**config.mk**
```make
export PLATFORM = asap7
export DESIGN_NAME = ir_grid_scanner
export DESIGN_NICKNAME = d
export VERILOG_FILES = /design/src/rtl/ir_grid_scanner.sv
export SDC_FILE = /design/constraint.sdc
export NUM_CORES = 1
export LEC_CHECK = 0
export BUFFER_PORTS_ARGS = -buffer_cell BUFx2_ASAP7_75t_R
export CAP_MARGIN = 20
export CORE_MARGIN = 1
export CORE_UTILIZATION = 29
export CORNER = BC
export CTS_CLUSTER_SIZE = 16
export DETAILED_ROUTE_END_ITERATION = 12
export PLACE_DENSITY_LB_ADDON = 0.15
export SLEW_MARGIN = 20
export SYNTH_ARGS = -nofsm -noshare
export SYNTH_HDL_FRONTEND = slang
export SYNTH_SLANG_ARGS = --single-unit
```
**constraint.sdc**
```tcl
# times in ps, capacitances in fF
create_clock -name clk -period 445 [get_ports clk]
set_clock_uncertainty 10 [all_clocks]
set_input_delay 89 -clock clk [delete_from_list [all_inputs] [get_ports clk]]
set_output_delay 89 -clock clk [all_outputs]
set_load 2 [all_outputs]
```
**src/rtl/ir_grid_scanner.sv**
```systemverilog
// Scans a 4x4 IR sensor matrix one row at a time, debounces every sensor
// independently and keeps a sticky map of every box touched since the last clear.
//   clk, resetn (async, active-low)
//   row_drive  : one-hot row enable, bit r drives row r
//   col_sense  : column sense lines, bit c is column c (pre-synchronised)
//   clear      : synchronous clear of traced
//   ir_in      : debounced hit map, bit 4*row+col
//   traced     : sticky OR of ir_in since reset/clear
//   frame_done : one-cycle pulse after the row-3 sample
module ir_grid_scanner #(
  parameter int unsigned SETTLE_CYCLES    = 50,
  parameter int unsigned DEBOUNCE_SCANS   = 4,
  parameter bit          SENSE_ACTIVE_LOW = 1'b1
) (
  input  logic        clk,
  input  logic        resetn,
  output logic [3:0]  row_drive,
  input  logic [3:0]  col_sense,
  input  logic        clear,
  output logic [15:0] ir_in,
  output logic [15:0] traced,
  output logic        frame_done
);

  localparam int unsigned CW = (SETTLE_CYCLES > 1) ? $clog2(SETTLE_CYCLES) : 1;
  localparam int unsigned DW = $clog2(DEBOUNCE_SCANS) + 1;
  localparam logic [CW-1:0] SETTLE_LAST = CW'(SETTLE_CYCLES - 1);
  localparam logic [DW-1:0] DEB_LAST    = DW'(DEBOUNCE_SCANS - 1);

  typedef enum logic [1:0] {IDLE, SETTLE, SAMPLE} state_t;

  state_t        state;
  state_t        state_nxt;
  logic [1:0]    row;
  logic [CW-1:0] settle_cnt;
  logic [DW-1:0] dcnt     [16];
  logic [DW-1:0] dcnt_nxt [16];
  logic [15:0]   ir_nxt;
  logic [3:0]    raw;
  logic [3:0]    bit_idx;
  logic          start_scan;
  logic          settling;
  logic          settle_last;
  logic          sample_en;

  // State register
  always_ff @(posedge clk or negedge resetn) begin
    if (!resetn) state <= IDLE;
    else         state <= state_nxt;
  end

  // Next-state logic
  always_comb begin
    state_nxt = state;
    case (state)
      IDLE:    state_nxt = SETTLE;
      SETTLE:  if (settle_last) state_nxt = SAMPLE;
      SAMPLE:  state_nxt = SETTLE;
      default: state_nxt = IDLE;
    endcase
  end

  // State-decoded controls
  always_comb begin
    start_scan  = (state == IDLE);
    settling    = (state == SETTLE);
    settle_last = (state == SETTLE) && (settle_cnt == SETTLE_LAST);
    sample_en   = (state == SAMPLE);
  end

  // Row sequencing and settle timing
  always_ff @(posedge clk or negedge resetn) begin
    if (!resetn) begin
      row        <= '0;
      settle_cnt <= '0;
      row_drive  <= '0;
      frame_done <= 1'b0;
    end else begin
      frame_done <= sample_en && (row == 2'd3);
      if (start_scan) begin
        row        <= '0;
        row_drive  <= 4'b0001;
        settle_cnt <= '0;
      end else if (sample_en) begin
        row        <= row + 2'd1;
        row_drive  <= 4'b0001 << (row + 2'd1);
        settle_cnt <= '0;
      end else if (settle_last) begin
        settle_cnt <= '0;
      end else if (settling) begin
        settle_cnt <= settle_cnt + 1'b1;
      end
    end
  end

  // Debounce: only the four bits of the row being sampled can move
  always_comb begin
    raw      = SENSE_ACTIVE_LOW ? ~col_sense : col_sense;
    ir_nxt   = ir_in;
    dcnt_nxt = dcnt;
    bit_idx  = '0;
    if (sample_en) begin
      for (int unsigned c = 0; c < 4; c++) begin
        bit_idx = {row, c[1:0]};
        if (raw[c] == ir_in[bit_idx]) begin
          dcnt_nxt[bit_idx] = '0;
        end else if (dcnt[bit_idx] == DEB_LAST) begin
          ir_nxt[bit_idx]   = ~ir_in[bit_idx];
          dcnt_nxt[bit_idx] = '0;
        end else begin
          dcnt_nxt[bit_idx] = dcnt[bit_idx] + 1'b1;
        end
      end
    end
  end

  always_ff @(posedge clk or negedge resetn) begin
    if (!resetn) begin
      ir_in  <= '0;
      traced <= '0;
      dcnt   <= '{default: '0};
    end else begin
      ir_in  <= ir_nxt;
      dcnt   <= dcnt_nxt;
      traced <= clear ? '0 : (traced | ir_in);
    end
  end

endmodule

```
==> results.md, run 1 <==
- Drt first pass iters: 3
- Worst R2R Start: row[1]
- Pre-CTS setup slack: 166 ps
- Row cnt: 58
- Ports: 44
- Clock transition at path regs: 24 ps
- Fraction of layout instances using a drive strength above 1: 23.4%
- Final wirelength: 1530 um
- Data required time at the worst endpoint: 472 ps
- IO buf count: 43
- Sink Count: 95
- Status: finished clean
- Critical Path AT: 319 ps
- CP Launch Type: register
- Final net count: 642
- CTS tree: built
- Final Non-Filler Cells: 756
- Critical path buffer and inverter count: 1
- Max Buffers Root-to-Sink: 2
- Synthesized area: 73.3 um2
- Crit. End Element: register
- Remaining antenna violation count after routing: 0
- Max VDD drop: 0.00138 V
- GRT Overall Usage: 5.89%
- CP delay by family, top: flip-flops
- Crit Path Class: reg2reg
- Die ar.: 320 um2
- Static leakage: 43.1 nW
- DR vias/cell: 6.54
- Post-CTS Setup Inserts: 0
- XOR/XNOR share of the synthesized area: 2.25%
- Final worst setup slack: 153 ps
- Iteration-0 DRC count of the detailed router: 98
- Fin crit share: 65.6%
- Post-layout min period: 292 ps
- Max Fclk: 3420 MHz
- Worst path max stage delay: 72 ps
- Core area: 248 um2
- Worst-Skew Late Latency: 51 ps
- Min-delay src: ir_in[15]
- Setup violators final: 0
- Max FO, Critical Path: 56
- Seq/Total Area, Yosys: 49.1%
- Pwr dens: 5190 nW/um2
- Hpwl dp: 989 um
- CP Launch Point: row[1]
- CP max-delay cell: DFFASRHQNx1
- Cell variety after synth: 31
- Ant. Diodes: 0
- Cells along the critical path: BUFx6f -> NAND2x1 -> OA211x2 -> AO21x2 -> XNOR2x1 -> AND3x2 -> AO21x1
- Vias in the first global route: 4481
- Fin Setup TNS: 0 ps
- Clock root buffer: BUFx4
- Hold-fix buffers at CTS: 0
- H-tree depth: 3
- Number of max-cap violations: 0
- Worst slew pin tran: 154 ps
- RSZ-0062 raised after global routing: false
- Syn Inst Count: 509
- First-pass GRT wire length: 2410 um
- Post-synth top area cell: DFFASRHQNx1
- Synth top area share: 49.1%
- # resized after CTS: 0
- Simple-gate portion of the synthesized area: 21.3%
- Drc violations: 0
- GP Congestion: 0.541
- TritonCTS Buffers: 9
- Largest family of logic cells by synthesized area: simple AND/OR/NAND/NOR gates
- Post-Syn Area per Cell: 0.144 um2
- Max-slew violation total from the final report: 0
- Die H: 17.9 um
- Worst Hold Class: reg2reg
- Post-synthesis adder-cell area fraction: 0%
- Initial Util: 29.6%
- Compound-Gate Fraction of Synth Area: 20.2%
- Layout area overhead: 14.8%
- Yosys reg bits: 95
- Die width: 17.9 um
- Relative slew slack: 52.0%
- Warnings from Yosys: 1
- Synth top area cells: DFFASRHQNx1, AO21x1, NOR2x1, AOI21x1, NAND2x1
- Remaining Overflow, GRT: 0
- Final-report hold violation count: 0
- Total number of vias: 4942
- Post-DR wirelength/cell: 2.02 um
- Pwr Total: 0.437 mW
- Placed cells: 740
- Pin count of the biggest net entering global routing: 61
[layer usage]
metal	vias to the layer above	wire, um	global-route usage [%]
M7	-	0	0
M6	0	0	0
M5	0	28	1.50
M4	31	111	1.55
M3	244	720	11.4
M2	2829	667	14.4
M1	1838	-	-
[cells by family after synthesis]
logic type / count (synthesis)
other: 1
AO/OA/AOI/OAI: 140
XOR/XNOR: 10
AND/OR/NAND/NOR: 171
flip-flops: 95
buffers and inverters: 92
[cells in the mapped netlist]
master / number
DFFASRHQNx1: 95
AO21x1: 66
INVx1: 64
NOR2x1: 39
NAND2x1: 34
AOI21x1: 29
AND2x2: 28
OA211x2: 22
OR3x1: 22
BUFx2: 19
AND3x1: 14
AND4x1: 13
OR2x2: 10
OA21x2: 9
NOR3x1: 5
AO211x2: 4
BUFx3: 4
OR4x1: 4
XNOR2x2: 4
AO21x2: 3
OAI21x1: 3
OAI22x1: 3
XNOR2x1: 3
XOR2x2: 3
BUFx6f: 2
INVx2: 2
AND3x2: 1
AO22x1: 1
BUFx12f: 1
OR3x2: 1
TIEHIx1: 1
[layout make-up]
cell class | instances | area, um2
Sequential cell | 95 | 36.0
Clock buffer | 10 | 0.991
Tap cell | 116 | 3.38
Tie cell | 95 | 4.16
Timing Repair Buffer | 47 | 3.60
Fill cell | 1218 | 164
Clock inverter | 6 | 1.05
Multi-Input combinational cell | 321 | 32.0
Inverter | 66 | 2.92
[cells in the final DEF (no fill, tap or decap), types with 13 or more instances in the layout]
cell type,netlist,layout
AND2x2,28,28
AND3x1,14,14
AND4x1,13,13
AO21x1,66,66
AOI21x1,29,29
BUFx2,19,44
DFFASRHQNx1,95,95
INVx1,64,64
NAND2x1,34,34
NOR2x1,39,39
OA211x2,22,22
OR3x1,22,22
TIEHIx1,1,95
[path summary, 6_finish.rpt]
path                               to  slack, ps  cells past startpoint
min in group asynchronous  frame_done         47                      1
hold reg to reg            traced[15]         28                      1
max in group asynchronous   traced[2]        293                      2
setup reg to reg             dcnt[23]        153                      7
setup / recovery             dcnt[23]        153                      7
hold / removal             traced[15]         28                      1
[state kept, by name (all words and copies together), names as in the netlist]
| signal | cells |
|---|---|
| ir_in | 16 |
| dcnt | 48 |
| state | 2 |
| traced | 16 |
| row | 2 |
| row_drive | 4 |
| frame_done | 1 |
| settle_cnt | 6 |
[metrics by stage]
| stage | area, um2 | hold WS [ps] | util (%) |
|---|---|---|---|
| CTS | 84.2 | 28.8 | 34.0 |
| detailed placement | 82.1 | 29.2 | 33.1 |
| finish | 84.2 | 28.3 | 34.0 |
| floorplan | 77.4 | 27.6 | - |
| global placement | 82.1 | 28.6 | 33.1 |
| global route | 84.2 | 29.2 | 34.0 |
[power breakdown]
part | switching [mW] | internal (mW) | total [mW]
Combinational | 0.0266 | 0.00983 | 0.0364
Clock | 0.125 | 0.0633 | 0.188
Sequential | 0.00331 | 0.209 | 0.212
Power figures use the tool's default switching activity.
==> run 2, diff against run 1 <==
==> constraint.sdc (replaced) <==
# times in ps, capacitances in fF
create_clock -name clk -period 250 [get_ports clk]
set_clock_uncertainty 10 [all_clocks]
set_input_delay 50 -clock clk [delete_from_list [all_inputs] [get_ports clk]]
set_output_delay 50 -clock clk [all_outputs]
set_load 2 [all_outputs]
==> results.md, run 2 (synthesis results as in run 1) <==
- Status: finished clean
- CP Launch Type: register
- DR vias/cell: 6.32
- Ports: 44
- RR Endpoint: dcnt[23]
- Fin crit share: 95.5%
- Fin Setup TNS: 0 ps
- Die width: 17.9 um
- Data required time at the worst endpoint: 277 ps
- Fraction of layout instances using a drive strength above 1: 25.6%
- Hpwl dp: 1070 um
- Pwr dens: 9420 nW/um2
- Max VDD drop: 0.00279 V
- Drc violations: 0
- H-tree depth: 3
- Worst Hold Class: in2async
- M2 wire length: 680 um
- Final-report hold violation count: 0
- Layout area overhead: 17.2%
- Clock transition at path regs: 22 ps
- Remaining antenna violation count after routing: 0
- Number of max-cap violations: 0
- Row cnt: 58
- Post-CTS Setup Inserts: 0
- Wire length on M4: 75 um
- Die H: 17.9 um
- GP Congestion: 0.531
- TritonCTS Buffers: 9
- IO buf count: 43
- # resized after CTS: 0
- CP Launch Point: row[0]
- Most frequent cells in the layout: DFFASRHQNx1, TIEHIx1, AO21x1
- Pin count of the biggest net entering global routing: 31
- Max FFs per register: 48
- Max FO, Critical Path: 22
- First-pass GRT wire length: 2390 um
- Die ar.: 320 um2
- Static leakage: 46.2 nW
- Pwr Total: 0.809 mW
- GRT Overall Usage: 5.86%
- Relative slew slack: 71.5%
- Final net count: 662
- Worst hold margin: 11.6 ps
- Ant. Diodes: 0
- Top sig layer: M5
- Crit. End Element: register
- Max-slew violation total from the final report: 0
- Iteration-0 DRC count of the detailed router: 83
- Max Fclk: 4190 MHz
- Worst slew pin tran: 91.3 ps
- Post-layout min period: 239 ps
- Remaining Overflow, GRT: 0
- Sink Count: 95
- Worst R2R Start: row[0]
- RSZ-0062 raised after global routing: false
- Setup violators final: 0
- Reg2Reg Setup Slack: 11 ps
- Core area: 248 um2
- Total number of vias: 4897
- M3 wire len: 736 um
- Initial Util: 29.6%
- Clock root buffer: BUFx4
- Crit Path Class: reg2reg
- Max Buffers Root-to-Sink: 2
- Critical Path AT: 265 ps
- Worst Reg-to-Reg Cells: 6
- CTS tree: built
- Drt first pass iters: 3
- Largest regs: dcnt x48, ir_in x16, traced x16
- Final wirelength: 1520 um
- Worst-Skew Late Latency: 51 ps
- Vias in the first global route: 4518
- Biggest register: dcnt
- Post-DR wirelength/cell: 1.96 um
## run 2: changes by cell type in the layout (fill, tap and decap cells not counted), sizes merged
| cell | delta |
|---|---|
| CKINVDC | -2 |
| INV | -1 |
| BUF | +22 |
## run 2: final cells by class
class | instances | area (um2)
Sequential cell | 95 | 36.0
Clock buffer | 12 | 1.56
Tie cell | 95 | 4.16
Clock inverter | 3 | 0.277
Multi-Input combinational cell | 321 | 32.0
Tap cell | 116 | 3.38
Timing Repair Buffer | 67 | 5.57
Fill cell | 1195 | 162
Inverter | 66 | 2.92
## run 2: worst max-delay path: stages (launching register included)
cell and delay [ps]:
DFFASRHQNx1 51, BUFx6f 23, OA211x2 34, AO21x2 25, XNOR2x1 25, AND3x2 32
AO21x1 16
## run 2: per-stage QoR
| step | util, % | instance area [um2] | setup WS (ps) | instances |
|---|---|---|---|---|
| 2_1_floorplan | - | 77.4 | 22.4 | 603 |
| 3_3_place_gp | 33.9 | 84.0 | 16.5 | 759 |
| 3_5_place_dp | 33.9 | 84.0 | 14.5 | 759 |
| 4_1_cts | 34.7 | 85.9 | 11.5 | 775 |
| 5_1_grt | 34.7 | 85.9 | 2.75 | 775 |
| 6_report | 34.7 | 85.9 | 11.2 | 775 |
## run 2: routing by layer
| layer | track usage (%) | vias to the layer above |
|---|---|---|
| M1 | - | 1875 |
| M2 | 14.1 | 2829 |
| M3 | 11.6 | 167 |
| M4 | 1.38 | 26 |
| M5 | 1.57 | 0 |
| M6 | 0 | 0 |
| M7 | 0 | - |
## run 2: worst max-delay path by stage
stage	to	slack [ps]
floorplan	ir_in[11]	22
global placement	ir_in[8]	16
detailed placement	ir_in[8]	15
CTS	dcnt[31]	11
global route	dcnt[31]	3
finish	dcnt[23]	11
## run 2: power breakdown
group          internal, mW  switching [mW]  total, mW
clock                 0.167           0.198      0.364
sequential            0.372         0.00602      0.378
combinational        0.0193          0.0478     0.0671
total                 0.558           0.251      0.809
## run 2: repair_timing
action / CTS / global route
hold buffers: 1 / 0
endpoints found under the hold margin: 1 / 0
setup endpoints to repair: 0 / 0
==> run 3, diff against run 2 <==
--- a/config.mk
+++ b/config.mk
@@ -7,6 +7,8 @@
 export LEC_CHECK = 0
 export BUFFER_PORTS_ARGS = -buffer_cell BUFx2_ASAP7_75t_R
 export CAP_MARGIN = 20
+export CELL_PAD_IN_SITES_DETAIL_PLACEMENT = 1
+export CELL_PAD_IN_SITES_GLOBAL_PLACEMENT = 1
 export CORE_MARGIN = 1
 export CORE_UTILIZATION = 29
 export CORNER = BC
==> results.md, run 3 (synthesis results as in run 1) <==
- Vias in the first global route: 4836
- Layout area overhead: 17.2%
- M4 GRT Util: 1.70%
- Final wirelength: 1600 um
- Drt first pass iters: 3
- Area of the multi-input gates: 32.2 um2
- Iteration-0 DRC count of the detailed router: 57
- Worst slew pin tran: 127 ps
- FF+latch area: 36.0 um2
- Psw: 0.266 mW
- Reg2Reg Setup Slack: 8 ps
- Die H: 17.9 um
- Hpwl dp: 1130 um
- Layout fillers: 1442
- Crit Path Class: reg2reg
- Sink Count: 95
- Post-DR wirelength/cell: 2.07 um
- Die width: 17.9 um
- Worst Reg-to-Reg Cells: 8
- GRT Overall Usage: 6.21%
- M3 usage: 12.1%
- Data required time at the worst endpoint: 278 ps
- Worst R2R Start: row[1]
- Clock transition at path regs: 22 ps
- Ports: 44
- Largest regs: dcnt x48, ir_in x16, traced x16
- Logic pwr share: 8.9%
- Hold-fix buffers at CTS: 0
- Critical Path AT: 270 ps
- Max Fclk: 4130 MHz
- RSZ-0062 raised after global routing: false
- Pwr dens: 8900 nW/um2
- Remaining Overflow, GRT: 0
- Drc violations: 0
- Post-layout min period: 242 ps
- Fin crit share: 96.9%
- First-pass GRT wire length: 2550 um
- Most frequent cells in the layout: DFFASRHQNx1, TIEHIx1, AO21x1
- CTS tree: built
- Final-report hold violation count: 0
- Final net count: 659
- M2 usage: 15.3%
- Worst hold margin: 4.51 ps
- Static leakage: 46.2 nW
- Clk pwr share: 41.8%
- Worst-Skew Late Latency: 50 ps
- Max FO, Critical Path: 31
- Crit. End Element: register
- Biggest register: dcnt
- Worst Hold Class: in2async
- Max-slew violation total from the final report: 0
- Setup violators final: 0
- RR Endpoint: ir_in[8]
- TritonCTS Buffers: 9
- Most used routing layer: M2
- H-tree depth: 3
- Remaining antenna violation count after routing: 0
- IO buf count: 43
- Row cnt: 58
- Internal power: 0.499 mW
- Pin count of the biggest net entering global routing: 34
- Max VDD drop: 0.00299 V
- Fraction of layout instances using a drive strength above 1: 25.6%
- Pwr Total: 0.765 mW
- Sequential power share: 49.4%
- Sw Ratio: 34.7%
- Clock root buffer: BUFx4
- Max Buffers Root-to-Sink: 2
- Initial Util: 29.6%
- Ant. Diodes: 0
- Relative slew slack: 60.2%
- Number of max-cap violations: 0
- DR vias/cell: 6.38
- CP Launch Type: register
- GP Congestion: 0.529
- Core area: 248 um2
- Status: finished clean
- Total number of vias: 4928
- Max FFs per register: 48
- Die ar.: 320 um2
- Fin Setup TNS: 0 ps
[run 3: power by group through the flow]
| stage | sequential [mW] | combinational (mW) | clock, mW |
|---|---|---|---|
| detailed placement | 0.390 | 0.0676 | 0 |
| global placement | 0.390 | 0.0671 | 0 |
| CTS | 0.378 | 0.0677 | 0.330 |
| global route | 0.378 | 0.0728 | 0.344 |
| floorplan | 0.389 | 0.0390 | 0 |
| finish | 0.378 | 0.0677 | 0.320 |
[run 3: what timing repair did]
item | 4_1_cts | 5_1_grt
hold endpoints to repair | 0 | 0
setup endpoints to repair | 0 | 17
setup buffers | 0 | 1
gates resized for setup | 0 | 5
[run 3: metal layers]
| layer | routed length (um) | part of all wire [%] |
|---|---|---|
| M6 | 0 | 0 |
| M2 | 737 | 46 |
| M3 | 757 | 47 |
| M7 | 0 | 0 |
| M4 | 83 | 5.2 |
| M5 | 22 | 1.4 |
[run 3: layout make-up]
type                            count  area share, %
Tap cell                          116           3.94
Sequential cell                    95           41.9
Clock buffer                       10           1.15
Tie cell                           95           4.84
Inverter                           66           3.41
Timing Repair Buffer               64           6.47
Multi-Input combinational cell    321           37.4
Clock inverter                      6          0.848
[run 3: critical path: stages (launching register included)]
cell         delay (ps)
DFFASRHQNx1          48
BUFx10               25
BUFx12f              22
NAND2x1               7
OA211x2              25
AO21x1               24
OR2x2                24
OR3x1                23
AOI21x1               9
[run 3: worst max-delay path by stage]
stage	depth (start not counted)	slack, ps	from	to
after floorplan	7	22	row[0]	ir_in[11]
after global routing	8	2	row[1]	ir_in[4]
after CTS	8	6	row[1]	dcnt[19]
after global placement	6	13	row[0]	ir_in[11]
final	8	8	row[1]	ir_in[8]
after detailed placement	6	11	row[0]	ir_in[11]
[run 3: per-stage QoR]
stage	instances	setup slack, ps	cell area (um2)	util, %
final	773	7.72	85.9	34.7
after global routing	773	1.99	85.9	34.7
after CTS	772	5.89	85.5	34.5
after detailed placement	756	11.0	83.8	33.8
after global placement	756	12.6	83.8	33.8
after floorplan	603	22.4	77.4	-
